$ cat src/rtl/uart_tx_serializer.sv
// rtl/uart_tx_serializer.sv - byte-to-serial UART transmitter, 8N1 with optional even parity
//
// Purpose:
//   Serialises bytes onto TXD. The block times its own bit periods from clk.
//   A one-entry holding register takes the next byte while a frame is in flight,
//   so back-to-back frames go out with no idle gap.
//
// Configuration:
//   UART_TX_PARITY_EN  when defined, an even-parity bit is inserted after the
//                      data bits (11 bit periods per frame). When undefined,
//                      frames are 8N1 (10 bit periods).
//
// Ports:
//   clk       in   1  system clock, rising edge
//   RST       in   1  asynchronous, active-high reset
//   tx_data   in   8  byte to send, LSB first
//   tx_valid  in   1  tx_data valid this cycle
//   tx_ready  out  1  holding register empty; transfer on tx_valid & tx_ready
//   TXD       out  1  serial line, idles high, registered
//   tx_busy   out  1  a frame is on the line
//   tx_done   out  1  one-cycle pulse as the stop bit finishes
module uart_tx_serializer #(
  parameter int CLKS_PER_BIT = 2083,
  parameter int CNT_W        = 12
) (
  input  logic       clk,
  input  logic       RST,
  input  logic [7:0] tx_data,
  input  logic       tx_valid,
  output logic       tx_ready,
  output logic       TXD,
  output logic       tx_busy,
  output logic       tx_done
);

  typedef enum logic [2:0] {
    S_IDLE   = 3'd0,
    S_START  = 3'd1,
    S_DATA   = 3'd2,
`ifdef UART_TX_PARITY_EN
    S_PARITY = 3'd3,
`endif
    S_STOP   = 3'd4
  } state_t;

  state_t           r_state;
  state_t           w_state_nxt;
  logic [CNT_W-1:0] r_cnt;
  logic [CNT_W-1:0] w_cnt_nxt;
  logic [2:0]       r_bit_idx;
  logic [2:0]       w_idx_nxt;
  logic [7:0]       r_shift;
  logic [7:0]       w_shift_nxt;
  logic [7:0]       r_hold;
  logic             r_hold_full;
  logic             r_txd;
  logic             w_txd_nxt;
  logic             r_done;
  logic             w_done_nxt;
  logic             w_bit_end;
  logic             w_load;
  logic             w_idx_inc;
  logic             w_hs;

`ifdef UART_TX_PARITY_EN
  logic             w_parity;
  assign w_parity = ^r_shift;
`endif

  assign w_bit_end = (r_cnt == CNT_W'(CLKS_PER_BIT - 1));
  assign w_hs      = tx_valid & ~r_hold_full;

  assign tx_ready  = ~r_hold_full;
  assign TXD       = r_txd;
  assign tx_busy   = (r_state != S_IDLE);
  assign tx_done   = r_done;

  always_ff @(posedge clk or posedge RST) begin
    if (RST) begin
      r_state <= S_IDLE;
    end else begin
      r_state <= w_state_nxt;
    end
  end

  always_comb begin
    w_state_nxt = r_state;
    w_load      = 1'b0;
    w_idx_inc   = 1'b0;
    w_done_nxt  = 1'b0;
    case (r_state)
      S_IDLE: begin
        if (r_hold_full) begin
          w_load      = 1'b1;
          w_state_nxt = S_START;
        end
      end
      S_START: begin
        if (w_bit_end) begin
          w_state_nxt = S_DATA;
        end
      end
      S_DATA: begin
        if (w_bit_end) begin
          w_idx_inc = 1'b1;
          if (r_bit_idx == 3'd7) begin
`ifdef UART_TX_PARITY_EN
            w_state_nxt = S_PARITY;
`else
            w_state_nxt = S_STOP;
`endif
          end
        end
      end
`ifdef UART_TX_PARITY_EN
      S_PARITY: begin
        if (w_bit_end) begin
          w_state_nxt = S_STOP;
        end
      end
`endif
      S_STOP: begin
        if (w_bit_end) begin
          w_done_nxt = 1'b1;
          // A waiting byte goes straight into its start bit: no idle cycle.
          if (r_hold_full) begin
            w_load      = 1'b1;
            w_state_nxt = S_START;
          end else begin
            w_state_nxt = S_IDLE;
          end
        end
      end
      default: begin
        w_state_nxt = S_IDLE;
      end
    endcase
  end

  // Datapath next values. TXD is computed from the *next* state so the line
  // register changes exactly on the edge that enters each bit.
  always_comb begin
    w_shift_nxt = w_load ? r_hold : r_shift;
    if (w_load) begin
      w_idx_nxt = 3'd0;
    end else if (w_idx_inc) begin
      w_idx_nxt = r_bit_idx + 3'd1;
    end else begin
      w_idx_nxt = r_bit_idx;
    end

    if (r_state == S_IDLE || w_bit_end || w_state_nxt != r_state) begin
      w_cnt_nxt = '0;
    end else begin
      w_cnt_nxt = r_cnt + CNT_W'(1);
    end

    case (w_state_nxt)
      S_START:  w_txd_nxt = 1'b0;
      S_DATA:   w_txd_nxt = w_shift_nxt[w_idx_nxt];
`ifdef UART_TX_PARITY_EN
      S_PARITY: w_txd_nxt = w_parity;
`endif
      default:  w_txd_nxt = 1'b1;
    endcase
  end

  always_ff @(posedge clk or posedge RST) begin
    if (RST) begin
      r_cnt       <= '0;
      r_bit_idx   <= 3'd0;
      r_shift     <= 8'd0;
      r_hold      <= 8'd0;
      r_hold_full <= 1'b0;
      r_txd       <= 1'b1;
      r_done      <= 1'b0;
    end else begin
      r_cnt     <= w_cnt_nxt;
      r_bit_idx <= w_idx_nxt;
      r_shift   <= w_shift_nxt;
      r_txd     <= w_txd_nxt;
      r_done    <= w_done_nxt;
      // A handshake needs an empty register and a drain needs a full one, so
      // the two never collide on the same edge.
      if (w_hs) begin
        r_hold      <= tx_data;
        r_hold_full <= 1'b1;
      end else if (w_load) begin
        r_hold_full <= 1'b0;
      end
    end
  end

endmodule
$ cat config.mk
export PLATFORM = ihp-sg13g2
export DESIGN_NAME = uart_tx_serializer
export DESIGN_NICKNAME = d
export VERILOG_FILES = /design/src/rtl/uart_tx_serializer.sv
export SDC_FILE = /design/constraint.sdc
export NUM_CORES = 1
export LEC_CHECK = 0
export BUFFER_PORTS_ARGS = -buffer_cell sg13g2_buf_2
export CORE_UTILIZATION = 50
export DETAILED_ROUTE_END_ITERATION = 7
export PLACE_DENSITY_LB_ADDON = 0.05
export SLEW_MARGIN = 10
export SYNTH_ARGS = -nofsm -noshare
export SYNTH_HDL_FRONTEND = slang
export SYNTH_SLANG_ARGS = --single-unit
$ cat constraint.sdc
create_clock -name clk -period 1.5 [get_ports clk]
set_input_delay 0.45 -clock clk [delete_from_list [all_inputs] [get_ports clk]]
set_output_delay 0.45 -clock clk [all_outputs]
set_load 0.01 [all_outputs]
# Yosys cells after proc, flatten, opt, wreduce, memory -nomap -nowiden
# Cells that the tools add are included.
[word_totals] elab_cells=48 inputBits=11 register_bits=37 out_inout_bits=4
[classes] reduce_logical=5 add_sub_neg=2 order_cmp=1 bitwise_logic=2 eq_ne=8 n_mux=22
[op_table] cell="$mux 3" n=7
[op_table] cell="$add 12x1->12 const B" n=1
[op_table] cell="$eq 12x12->1 const B" n=1
[op_table] cell="$mux 12" n=1
[op_table] cell="$pmux 3 s4" n=1
[op_table] cell="$mux 1" n=9
[op_table] cell="$mux 8" n=1
[op_table] cell="$eq 3x1->1 const B" n=2
[op_table] cell="$eq 3x2->1 const B" n=2
[op_table] cell="$eq 3x3->1 const B" n=2
[op_table] cell="$lt 3x4->1 const B" n=1
[op_table] cell="$pmux 1 s2" n=2
[op_table] cell="$add 3x1->3 const B" n=1
[op_table] cell="$bmux 1 s3" n=1
[op_table] cell="$logic_not 3->1" n=1
[op_table] cell="$ne 3x3->1" n=1
[op_table] cell="$reduce_bool 3->1" n=1
[op_table] cell="$logic_or 1x1->1" n=2
[op_table] cell="$reduce_bool 2->1" n=1
[op_table] cell="$and 1x1->1" n=1
[op_table] cell="$not 1->1" n=1

# Logic depth before layout (Yosys ltp)
# Gate-level depths: netlist (run 1).
[logic_depth] ltp_word=8 depth_mapped=8 depth_no_buf=7

# Least setup slack after synthesis (run 1)
# Ideal clock, no wire load.
[synth_timing] path_kind="flip-flop to flip-flop" startpoint="register r_cnt[8]" endpoint="register r_txd, in the netlist TXD" path_slack_ns=-0.085 required_ns=1.362 setup_time_ns=0.138 synth_period_minus_slack_ns=1.585 stages_incl_launch_ff=9 arrival_ns=1.447 cell_sequence="dfrbpq_1 or4_1 nor4_2 nand3_1 a221oi_1 buf_2 mux2_1 or2_1 a221oi_1"
[synth_via] elab_chain_len=8 elab_cells_between_ends=17 cone_classes="eq/ne (3); mux (14)"
[synth_rtl] element="start: declaration" line="48" text="logic [CNT_W-1:0] r_cnt;"
[synth_rtl] element="start signal: assignment" line="178" text="r_cnt <= w_cnt_nxt;"
[synth_rtl] element="$eq 12x12->1 *" line="70" text="assign w_bit_end = (r_cnt == CNT_W'(CLKS_PER_BIT - 1));"
[synth_rtl] element="$mux 1" line="104" text="if (w_bit_end) begin"
[synth_rtl] element="$mux 1" line="91" text="case (r_state)"
[synth_rtl] element="$mux 3" line="146" text="end else if (w_idx_inc) begin"
[synth_rtl] element="$mux 3" line="144" text="if (w_load) begin"
[synth_rtl] element="$bmux 1 s3" line="160" text="S_DATA: w_txd_nxt = w_shift_nxt[w_idx_nxt];"
[synth_rtl] element="$mux 1 (implied by the code)" line="160"
[synth_rtl] element="$pmux 1 s2 *" line="158" text="case (w_state_nxt)"
[synth_rtl] element="end signal: assignment" line="181" text="r_txd <= w_txd_nxt;"
[synth_rtl] element="end: declaration" line="56" text="logic r_txd;"
# Every way passes the cells marked *; elsewhere a longest branch is shown, timed or not. The select of a mux whose other input is x is not followed.
# A chain may end at the register's enable or synchronous reset.

# Worst setup path after layout (run 1)
[layout_timing] startpoint="register r_cnt[7]" endpoint="register r_txd, in the netlist TXD"
# The elaborated chain is that of the path after synthesis.

==> results.py, run 1 <==
metrics = {
    "critical_path": {
        "ws_path_type": "reg2reg",
        "ff2ff_path_depth": 10,
        "r2r_setup_slack_ps": -40,
        "worstPathRequired_ps": 1580,
        "crit-reg2reg-capture": "TXD$_DFF_PP1_",
        "critical_path_capture_point_type": "flop",
        "timing.critical_path.from_type": "flop",
        "critical_path_peak_fanout": 4,
        "critical_path.reg2reg.startpoint": "r_cnt[7]$_DFF_PP0_",
        "critPathArrivalTime_ps": 1610,
    },
    "finish": {
        "area_delta_synth_final_pct": 18.24,
        "final_core_util_pct": 62.85,
        "antenna_cells_inserted": 0,
        "drive_above_1_share_pct": 14.29,
        "finish.net_count": 241,
    },
    "placement": {
        "globalplace.congestion": 0.4886,
        "buffer_ports.inserted": 14,
        "place_hpwl_mm": 3.913,
    },
    "clock_tree": {
        "clock_tree.root_cell": "buf_4",
        "cts_tree": "built",
        "ctsHtreeMaxLevel": 3,
        "cts-buffers-inserted": 9,
        "cts.hold.buffers_added": 0,
        "clk-insertion-delay-late_ps": 220,
        "clock_path_buffers": 2,
        "tritoncts_num_sinks": 37,
        "clkTransAtPathRegs_ps": 40,
    },
    "synth": {
        "ys_warn_count": 1,
        "syn_area_um2": 3182,
        "ys_seq_elements": 37,
        "syn-mean-instance-area_um2": 18.94,
        "yosysUniqueCellTypes": 27,
        "ys_seq_area_share_pct": 56.96,
        "post_synthesis_net_count": 179,
        "postSynthCellCount": 168,
    },
    "floorplanning": {
        "fp.coreArea_um2": 5988,
        "design.die.area_um2": 13170,
        "floorplan.rows": 20,
        "die_y_um": 114.8,
        "initial_utilization_pct": 53.15,
        "n_tap_cell": 0,
        "die_width_um": 114.8,
        "ios": 15,
    },
    "min_path": {
        "min-delay-start": "r_hold[1]$_DFFE_PP0P_",
        "worstHoldEndpoint": "r_shift[1]$_DFF_PP0_",
        "hold_depth": 2,
        "hold_class": "reg2reg",
    },
    "sta": {
        "fin_ws_ps": -35.07,
        "layout_min_cycle_time_ps": 1535,
        "timing.hold.ws_ps": 291.5,
        "max-slew-margin-rel_pct": 90.86,
        "timing.final.crit_share_pct": 102.3,
        "worst_pin_slew_ps": 229.1,
        "worst_clock_skew_ps": 4.816,
        "final-setup-viol-count": 1,
        "hold_viol_final": 0,
        "max_fclk_mhz": 651.4,
        "drv_fanout": 0,
        "max_transition_viols_final": 0,
        "unrepaired_setup_endpoints_after_global_routing": "true",
    },
    "pwr": {
        "cellPowerDensity_nw_per_um2": 492.1,
        "power.ir.vdd_worst_mv": 8.718,
        "static-leakage-power_nw": 156.5,
    },
    "run": {
        "drv.max_cap_violation_count": 0,
    },
    "route": {
        "drc": 0,
        "routedWlPerCell_um": 21.43,
        "routed_wl_mm": 4.951,
        "metal2Wirelength_mm": 2.558,
        "dr.pass1.iters": 4,
        "route.metal3.wl_mm": 2.267,
        "routed_via_density": 5.758,
        "routed-wl-metal4_um": 125,
        "final_antenna_net_count": 0,
        "drt-initial-drc-count": 74,
        "vias": 1330,
    },
    "global_route": {
        "first_pass_grt_wire_length_mm": 8.121,
        "global_route.usage.total_pct": 5.753,
        "maximum_number_of_pins_on_one_net_before_global_route_repair": 9,
        "grt_antenna_before_repair": 0,
        "first_global_vias": 1397,
        "globalRouteOverflowTotal": 0,
    },
    "status": {
        "failed_checks": "negative setup slack",
        "status": "finished, violations left",
    },
}
==> layer usage <==
metal | track usage [%] | share of wire (%) | vias up
Metal4 | 0 | 2.5 | 0
Metal5 | 0 | 0 | -
Metal2 | 14.00 | 52 | 581
Metal1 | - | - | 727
Metal3 | 9.533 | 46 | 22
==> cell usage in the layout (no fill, tap or decap), types with 2 or more instances in the layout <==
master / instances
a21oi_1: 3
a221oi_1: 3
a22oi_1: 2
buf_1: 34
buf_2: 18
buf_4: 9
buf_8: 2
dfrbpq_1: 36
inv_1: 18
mux2_1: 17
nand2_1: 14
nand2b_1: 5
nand3_1: 5
nand4_1: 5
nor2_1: 24
nor2b_1: 2
nor3_1: 2
o21ai_1: 7
or4_1: 2
xnor2_1: 6
xor2_1: 8
==> layout make-up <==
class	count	area, µm²
Timing Repair Buffer	54	457.2
Fill cell	314	2224
Inverter	15	81.65
Sequential cell	37	1814
Clock inverter	3	16.33
Clock buffer	9	130.6
Multi-Input combinational cell	113	1263
==> through the flow <==
stage	power, W	instances	area, µm²	setup TNS [ps]	worst slack (ps)
4_1_cts	0.001868	224	3692	-39.13	-39.13
5_1_grt	0.001913	231	3763	-527.0	-156.9
2_1_floorplan	0.001408	168	3184	-6.988	-6.988
6_report	0.001852	231	3763	-35.07	-35.07
3_5_place_dp	0.001431	211	3534	-160.0	-160.0
3_3_place_gp	0.001427	211	3534	-74.61	-74.61
==> repair_timing <==
item | in CTS | in global routing
setup buffers | 1 | 7
endpoints found under the setup margin | 4 | 7
resized for setup | 1 | 3
pin swaps | 2 | 4
==> how the worst max path moves through the flow <==
stage,from,endpoint,slack [ps],cells past startpoint
3_5_place_dp,r_cnt[7]$_DFF_PP0_,TXD$_DFF_PP1_,-160,7
5_1_grt,r_cnt[7]$_DFF_PP0_,TXD$_DFF_PP1_,-160,10
2_1_floorplan,r_cnt[8]$_DFF_PP0_,TXD$_DFF_PP1_,-7,8
4_1_cts,r_cnt[7]$_DFF_PP0_,TXD$_DFF_PP1_,-40,9
6_report,r_cnt[7]$_DFF_PP0_,TXD$_DFF_PP1_,-40,10
3_3_place_gp,r_cnt[3]$_DFF_PP0_,TXD$_DFF_PP1_,-70,7
==> synth_stat cells <==
| master | n | area, µm² |
|---|---|---|
| dfrbpq_1 | 37 | 1813 |
| nor2_1 | 24 | 174.2 |
| mux2_1 | 17 | 308.4 |
| inv_1 | 15 | 81.65 |
| nand2_1 | 14 | 101.6 |
| xor2_1 | 8 | 116.1 |
| o21ai_1 | 7 | 63.50 |
| xnor2_1 | 6 | 87.09 |
| nand2b_1 | 5 | 45.36 |
| nand3_1 | 5 | 45.36 |
| nand4_1 | 5 | 54.43 |
| a21oi_1 | 3 | 27.22 |
| a221oi_1 | 3 | 43.55 |
| a22oi_1 | 2 | 21.70 |
| buf_2 | 2 | 18.14 |
| nor2b_1 | 2 | 18.14 |
| nor3_1 | 2 | 18.14 |
| or4_1 | 2 | 29.03 |
| a21oi_2 | 1 | 14.52 |
| and2_1 | 1 | 9.072 |
| and4_1 | 1 | 14.52 |
| buf_1 | 1 | 7.258 |
| nand3b_1 | 1 | 12.70 |
| nor3_2 | 1 | 16.33 |
| nor4_1 | 1 | 10.89 |
| nor4_2 | 1 | 21.77 |
| or2_1 | 1 | 9.072 |
==> worst max-delay path, stage by stage (launching register included) <==
cell	delay [ps]
dfrbpq_1	190
or4_1	220
nor4_2	140
buf_2	140
buf_2	90
a21oi_2	70
buf_1	90
o21ai_1	100
mux2_1	120
a22oi_1	70
a221oi_1	160
==> kinds of logic (layout without fill, tap and decap cells) <==
group,count (synthesis),in the layout,synth area share (%)
AO/OA/AOI/OAI,16,16,5.357
flip-flops,37,37,56.96
multiplexers,17,17,9.692
AND/OR/NAND/NOR,66,66,18.24
buffers and inverters,18,81,3.364
XOR/XNOR,14,14,6.386
==> state kept, by name, summed over array words and instances (netlist names) <==
register / cells
r_cnt: 12
tx_done: 1
r_hold: 8
r_bit_idx: 3
r_state: 3
TXD: 1
r_shift: 8
r_hold_full: 1
==> where the power goes <==
group	switching, W	total (W)	internal, W
logic	0.0000245	0.0000519	0.0000274
registers	0.0000121	0.00136	0.00135
clock network	0.000210	0.000436	0.000225
total	0.000247	0.00185	0.00160
Power figures use the tool's default switching activity.
==> run 2: changes to the inputs <==
Settings changed: BUFFER_PORTS_ARGS -buffer_cell sg13g2_buf_2 to -buffer_cell sg13g2_buf_1, CORE_MARGIN set to 22.
==> run 2 against run 1 <==
Effect of this change: the run still ends with negative setup slack unresolved; critical endpoint unchanged; wire length down 0.36%; largest cell class unchanged; first-iteration DRC count is 31% lower; non-clock buffer count is the same; fmax shrank 0.35%; sequential share of layout area down 0.32 points; cell count increased by 1.7%; design area increased by 0.67%; global-route usage down 0.85 points; critical path depth is the same; flip-flop and latch count did not move; core utilization barely moved.
==> results.py, run 2 (synthesized netlist as in run 1, its figures left out) <==
metrics = {
    "status": {
        "status": "finished, violations left",
        "failed_checks": "negative setup slack",
    },
    "finish": {
        "registers.top_by_ff_count": "r_cnt",
        "largest_register_ffs": 12,
        "multiInputGateArea_um2": 1266,
        "regArea_um2": 1814,
        "final_core_util_pct": 62.89,
        "final_common_cell": "buf_1",
        "final_cell_mix": "50 x buf_1, 36 x dfrbpq_1, 24 x nor2_1",
        "nFillCells": 323,
        "antenna_cells_inserted": 0,
        "finish.net_count": 241,
        "area_delta_synth_final_pct": 19.04,
        "drive_above_1_share_pct": 9.362,
        "largest_registers": "r_cnt: 12 flops, r_hold: 8 flops, r_shift: 8 flops",
        "layout.cells.non_filler": 235,
    },
    "global_route": {
        "global_route.usage.total_pct": 4.902,
        "first_pass_grt_wire_length_mm": 8.388,
        "maximum_number_of_pins_on_one_net_before_global_route_repair": 9,
        "globalRouteOverflowTotal": 0,
        "grt_antenna_before_repair": 0,
        "first_global_vias": 1401,
    },
    "critical_path": {
        "critical_path_capture_point_type": "flop",
        "critical_path_peak_fanout": 5,
        "crit-reg2reg-capture": "TXD$_DFF_PP1_",
        "critPathArrivalTime_ps": 1620,
        "r2r_setup_slack_ps": -40,
        "worstPathRequired_ps": 1580,
        "ws_path_type": "reg2reg",
        "critical_path.reg2reg.startpoint": "r_cnt[3]$_DFF_PP0_",
        "timing.critical_path.from_type": "flop",
        "ff2ff_path_depth": 10,
    },
    "sta": {
        "max_fclk_mhz": 649.1,
        "worst_clock_skew_ps": 5.888,
        "hold_viol_final": 0,
        "timing.final.crit_share_pct": 102.7,
        "drv_fanout": 0,
        "unrepaired_setup_endpoints_after_global_routing": "true",
        "layout_min_cycle_time_ps": 1541,
        "fin_ws_ps": -40.53,
        "final.setup.tns_ps": -40.53,
        "final-setup-viol-count": 1,
        "max_transition_viols_final": 0,
        "worst_pin_slew_ps": 224.7,
        "max-slew-margin-rel_pct": 91.04,
    },
    "clock_tree": {
        "cts.hold.buffers_added": 0,
        "cts-buffers-inserted": 9,
        "clk-insertion-delay-late_ps": 220,
        "cts_tree": "built",
        "clock_tree.root_cell": "buf_4",
        "clock_path_buffers": 2,
        "ctsHtreeMaxLevel": 3,
        "clkTransAtPathRegs_ps": 40,
        "tritoncts_num_sinks": 37,
    },
    "pwr": {
        "cellPowerDensity_nw_per_um2": 499.8,
        "static-leakage-power_nw": 155.8,
        "totalPowerFinal_w": 0.001893,
        "power.ir.vdd_worst_mv": 4.118,
    },
    "floorplanning": {
        "die_width_um": 123.8,
        "floorplan.rows": 20,
        "die_y_um": 123.8,
        "ios": 15,
        "n_tap_cell": 0,
        "design.die.area_um2": 15320,
        "fp.coreArea_um2": 6024,
        "initial_utilization_pct": 52.83,
    },
    "route": {
        "routed_wl_mm": 4.933,
        "drt-initial-drc-count": 51,
        "dr.pass1.iters": 4,
        "vias": 1337,
        "routedWlPerCell_um": 20.99,
        "final_antenna_net_count": 0,
        "routed_via_density": 5.689,
        "drc": 0,
    },
    "placement": {
        "globalplace.congestion": 0.4913,
        "post_placement_worst_setup_slack_ps": -192.5,
        "place_hpwl_mm": 3.764,
        "buffer_ports.inserted": 14,
        "placed_cells_incl_taps": 209,
    },
    "min_path": {
        "hold_depth": 2,
        "min-delay-start": "r_hold[5]$_DFFE_PP0P_",
        "hold_class": "reg2reg",
        "worstHoldEndpoint": "r_shift[5]$_DFF_PP0_",
    },
    "run": {
        "drv.max_cap_violation_count": 0,
    },
}
run 2: worst max-delay path by stage:
stage | to | startpoint | cells after the start | slack [ps]
after floorplan | TXD$_DFF_PP1_ | r_cnt[8]$_DFF_PP0_ | 8 | -7
after global placement | TXD$_DFF_PP1_ | r_cnt[3]$_DFF_PP0_ | 7 | -70
after detailed placement | TXD$_DFF_PP1_ | r_cnt[3]$_DFF_PP0_ | 7 | -190
after CTS | TXD$_DFF_PP1_ | r_cnt[3]$_DFF_PP0_ | 9 | -80
after global routing | TXD$_DFF_PP1_ | r_cnt[3]$_DFF_PP0_ | 9 | -180
final | TXD$_DFF_PP1_ | r_cnt[3]$_DFF_PP0_ | 10 | -40
run 2: area by class of cell:
cell class	instances	share of cell area, %
Timing Repair Buffer	54	11.88
Sequential cell	37	47.89
Clock inverter	3	0.4310
Inverter	15	2.155
Clock buffer	13	4.215
Multi-Input combinational cell	113	33.43
run 2: layer usage:
| layer | routed length [µm] | global-route usage, % | vias to the layer above |
|---|---|---|---|
| Metal1 | - | - | 727 |
| Metal2 | 2490 | 11.76 | 581 |
| Metal3 | 2305 | 8.263 | 25 |
| Metal4 | 83 | 0 | 4 |
| Metal5 | 53 | 0 | - |
run 2: report_power, final:
part	internal (W)	switching (W)	total [W]
sequential	0.00135	0.0000120	0.00136
combinational	0.0000270	0.0000241	0.0000511
clock	0.000255	0.000223	0.000478
run 2: critical path, stage by stage, from the launching register on:
cell	delay [ps]
dfrbpq_1	180
or4_1	230
nor4_2	150
buf_2	150
buf_1	90
a21oi_2	70
buf_1	90
o21ai_1	110
mux2_1	120
a22oi_1	70
a221oi_1	160
run 2: metrics by stage:
stage	cell area, µm²	hold WS [ps]
after floorplan	3184	262.3
after global placement	3514	273.0
after detailed placement	3514	282.0
after CTS	3723	299.0
after global routing	3788	323.4
final	3788	295.8
run 2: timing repair:
item                                    in CTS  in global routing
resized for setup                            1                  4
endpoints found under the setup margin       7                  9
gates cloned                                 0                  0
pin swaps                                    1                  4
setup buffers                                4                  6
==> run 3: changes to the inputs <==
Settings changed: ABC_AREA set to 1.
==> run 3 against run 2 <==
Effect of this change: largest power group unchanged; critical path depth is 4 higher; flip-flop and latch count unchanged; area after synthesis rose by 0.86%; global-route usage decreased by 0.083 points; via count is 5.6% higher; wire length increased by 2.5%; the run now ends clean.
==> results.py, run 3 <==
metrics = {
    "synth": {
        "yosysUniqueCellTypes": 21,
        "syn_area_um2": 3210,
        "ys_seq_area_share_pct": 56.47,
        "synth-xor-area-share_pct": 0.4522,
        "ys_seq_elements": 37,
        "synth.top_cells.by_area": "dfrbpq_1 56%, nand2_1 8.4%, nor2_1 5.9%",
        "ys_warn_count": 1,
        "compound_cell_area_share_of_the_yosys_netlist_pct": 3.561,
        "syn-mean-instance-area_um2": 15.07,
        "synth_commonest_cells": "37 x dfrbpq_1, 37 x nand2_1, 34 x inv_1, 26 x nor2_1, 16 x nand3_1",
        "synthMuxAreaShare_pct": 0,
        "synth.largest_area_cell": "dfrbpq_1",
        "area_fraction_of_the_dominant_cell_type_after_synthesis_pct": 56.47,
        "dominant_combinational_cell_family_by_area_after_synthesis": "simple AND/OR/NAND/NOR gates",
        "dominantRegCellSynth": "dfrbpq_1",
        "synth_simple_gate_area_share_pct": 31.88,
        "postSynthCellCount": 213,
        "post_synthesis_net_count": 224,
    },
    "finish": {
        "antenna_cells_inserted": 0,
        "final_cell_mix": "36 x inv_1, 33 x buf_1, 32 x nand2_1",
        "registers.top_by_ff_count": "r_cnt",
        "multiInputGateArea_um2": 1194,
        "largest_registers": "r_cnt: 12 flops, r_hold: 8 flops, r_shift: 8 flops",
        "drive_above_1_share_pct": 21.37,
        "largest_register_ffs": 12,
        "final_common_cell": "inv_1",
        "area_delta_synth_final_pct": 15.83,
        "finish.net_count": 272,
        "nFillCells": 357,
        "regArea_um2": 1827,
    },
    "route": {
        "drt-initial-drc-count": 76,
        "routedWlPerCell_um": 19.29,
        "drc": 0,
        "final_antenna_net_count": 0,
        "routed-wl-metal4_um": 59,
        "vias": 1412,
        "route.metal3.wl_mm": 2.112,
        "metal2Wirelength_mm": 2.877,
        "routed_via_density": 5.389,
        "routed_wl_mm": 5.054,
        "dr.pass1.iters": 4,
    },
    "floorplanning": {
        "floorplan.rows": 21,
        "design.die.area_um2": 15410,
        "die_y_um": 124.1,
        "fp.coreArea_um2": 6325,
        "ios": 15,
        "initial_utilization_pct": 50.75,
        "die_width_um": 124.1,
        "n_tap_cell": 0,
    },
    "sta": {
        "max_fclk_mhz": 691.5,
        "final-setup-viol-count": 0,
        "max-slew-margin-rel_pct": 91.04,
        "worst_pin_slew_ps": 224.6,
        "drv_fanout": 0,
        "final.setup.tns_ps": 0,
        "worst_clock_skew_ps": 4.657,
        "max_transition_viols_final": 0,
        "fin_ws_ps": 53.88,
        "hold_viol_final": 0,
        "layout_min_cycle_time_ps": 1446,
        "unrepaired_setup_endpoints_after_global_routing": "true",
        "timing.final.crit_share_pct": 96.41,
    },
    "global_route": {
        "first_pass_grt_wire_length_mm": 8.308,
        "first_global_vias": 1425,
        "maximum_number_of_pins_on_one_net_before_global_route_repair": 9,
        "global_route.usage.total_pct": 4.820,
        "grt_antenna_before_repair": 0,
        "globalRouteOverflowTotal": 0,
    },
    "pwr": {
        "static-leakage-power_nw": 179.4,
        "sw_frac_of_total_pct": 14.82,
        "share_of_power_burned_in_the_clock_network_pct": 23.2,
        "share_comb_of_total_power_pct": 4.4,
        "internal_power_w": 0.001624,
        "cellPowerDensity_nw_per_um2": 512.8,
        "power.ir.vdd_worst_mv": 3.107,
        "power.switching_w": 0.0002826,
        "pwr-share-seq_pct": 72.4,
    },
    "clock_tree": {
        "ctsHtreeMaxLevel": 3,
        "cts.hold.buffers_added": 0,
        "clk-insertion-delay-late_ps": 220,
        "clkTransAtPathRegs_ps": 40,
        "clock_tree.root_cell": "buf_4",
        "clock_path_buffers": 2,
        "cts-buffers-inserted": 9,
        "tritoncts_num_sinks": 37,
        "cts_tree": "built",
    },
    "placement": {
        "buffer_ports.inserted": 14,
        "place_hpwl_mm": 3.875,
        "post_placement_worst_setup_slack_ps": -15.14,
        "globalplace.congestion": 0.5043,
    },
    "min_path": {
        "hold_class": "reg2reg",
    },
    "run": {
        "drv.max_cap_violation_count": 0,
    },
    "critical_path": {
        "critical_path_peak_fanout": 6,
        "timing.critical_path.from_type": "flop",
        "worstPathRequired_ps": 1600,
        "critPathArrivalTime_ps": 1550,
        "ws_path_type": "reg2reg",
        "critical_path_capture_point_type": "flop",
    },
    "status": {
        "status": "complete, no violations",
    },
}
[run 3: cell count changes after synthesis, sizes merged, moves of 3 or more]
cell / before / now
nand3: 5 / 16
nand2b: 5 / 11
nand4: 5 / 1
inv: 15 / 40
o21ai: 7 / 2
a221oi: 3 / 0
nor2: 24 / 29
nand2: 14 / 45
nor3: 3 / 15
a21oi: 4 / 10
xnor2: 6 / 0
xor2: 8 / 1
mux2: 17 / 0
[run 3: kinds of logic after synthesis]
family,after synthesis
buffers and inverters,42
XOR/XNOR,1
AND/OR/NAND/NOR,121
flip-flops,37
AO/OA/AOI/OAI,12
[run 3: cell type report]
type                    instances  share of cell area [%]
flip-flops and latches         37                   49.15
multi-input cells             134                   32.11
repair buffers                 39                   8.590
inverters                      40                   6.198
clock buffers                   9                   3.514
clock inverters                 3                  0.4392
[run 3: what timing repair did]
item                       in CTS  in global routing
pin swaps                       0                  7
setup buffers                   1                 11
gates resized for setup         1                 22
setup endpoints to repair       1                 10
[run 3: critical path, stage by stage, from the launching register on]
cell      delay, ps
dfrbpq_2        190
nand2_2          50
nor3_2          110
buf_2           120
nand3_1         150
nand2_1          90
nand2_2          60
nor2_2          130
buf_1           100
nand2_1          50
nand3_1          50
nand3_1          80
nand2_1          50
nand2_1          50
nand2_1          40
[run 3: power by group through the flow]
stage	logic, W	clock network [W]	registers (W)
global route	0.0000995	0.000493	0.00138
global placement	0.0000821	0	0.00139
finish	0.0000833	0.000442	0.00138
detailed placement	0.0000876	0	0.00139
CTS	0.0000877	0.000452	0.00138
floorplan	0.0000523	0	0.00139
[run 3: worst paths after layout]
kind,startpoint,end,slack (ps),cells past startpoint
setup / recovery,r_cnt[11]$_DFF_PP0_,TXD$_DFF_PP1_,50,14
hold / removal,r_cnt[0]$_DFF_PP0_,r_cnt[0]$_DFF_PP0_,280,1
max in group asynchronous,RST,r_shift[7]$_DFF_PP0_,630,3
min in group asynchronous,RST,r_cnt[11]$_DFF_PP0_,580,2
hold reg to reg,r_cnt[0]$_DFF_PP0_,r_cnt[0]$_DFF_PP0_,280,1
setup reg to reg,r_cnt[11]$_DFF_PP0_,TXD$_DFF_PP1_,50,14
[run 3: metal layers]
layer / share of wire (%) / up-vias / GRT usage, %
Metal1: - / 781 / -
Metal2: 57 / 609 / 12.50
Metal3: 42 / 20 / 7.421
Metal4: 1.2 / 2 / 0
Metal5: 0.099 / - / 0
[run 3: through the flow]
stage	power [W]	instances	utilization (%)	cell area [µm²]	hold WS [ps]
after floorplan	0.001444	213	-	3210	259.4
after global placement	0.001475	238	53.99	3415	268.7
after detailed placement	0.001482	238	53.99	3415	279.8
after CTS	0.001920	251	56.45	3571	293.0
after global routing	0.001975	262	58.78	3718	295.4
final	0.001906	262	58.78	3718	278.9
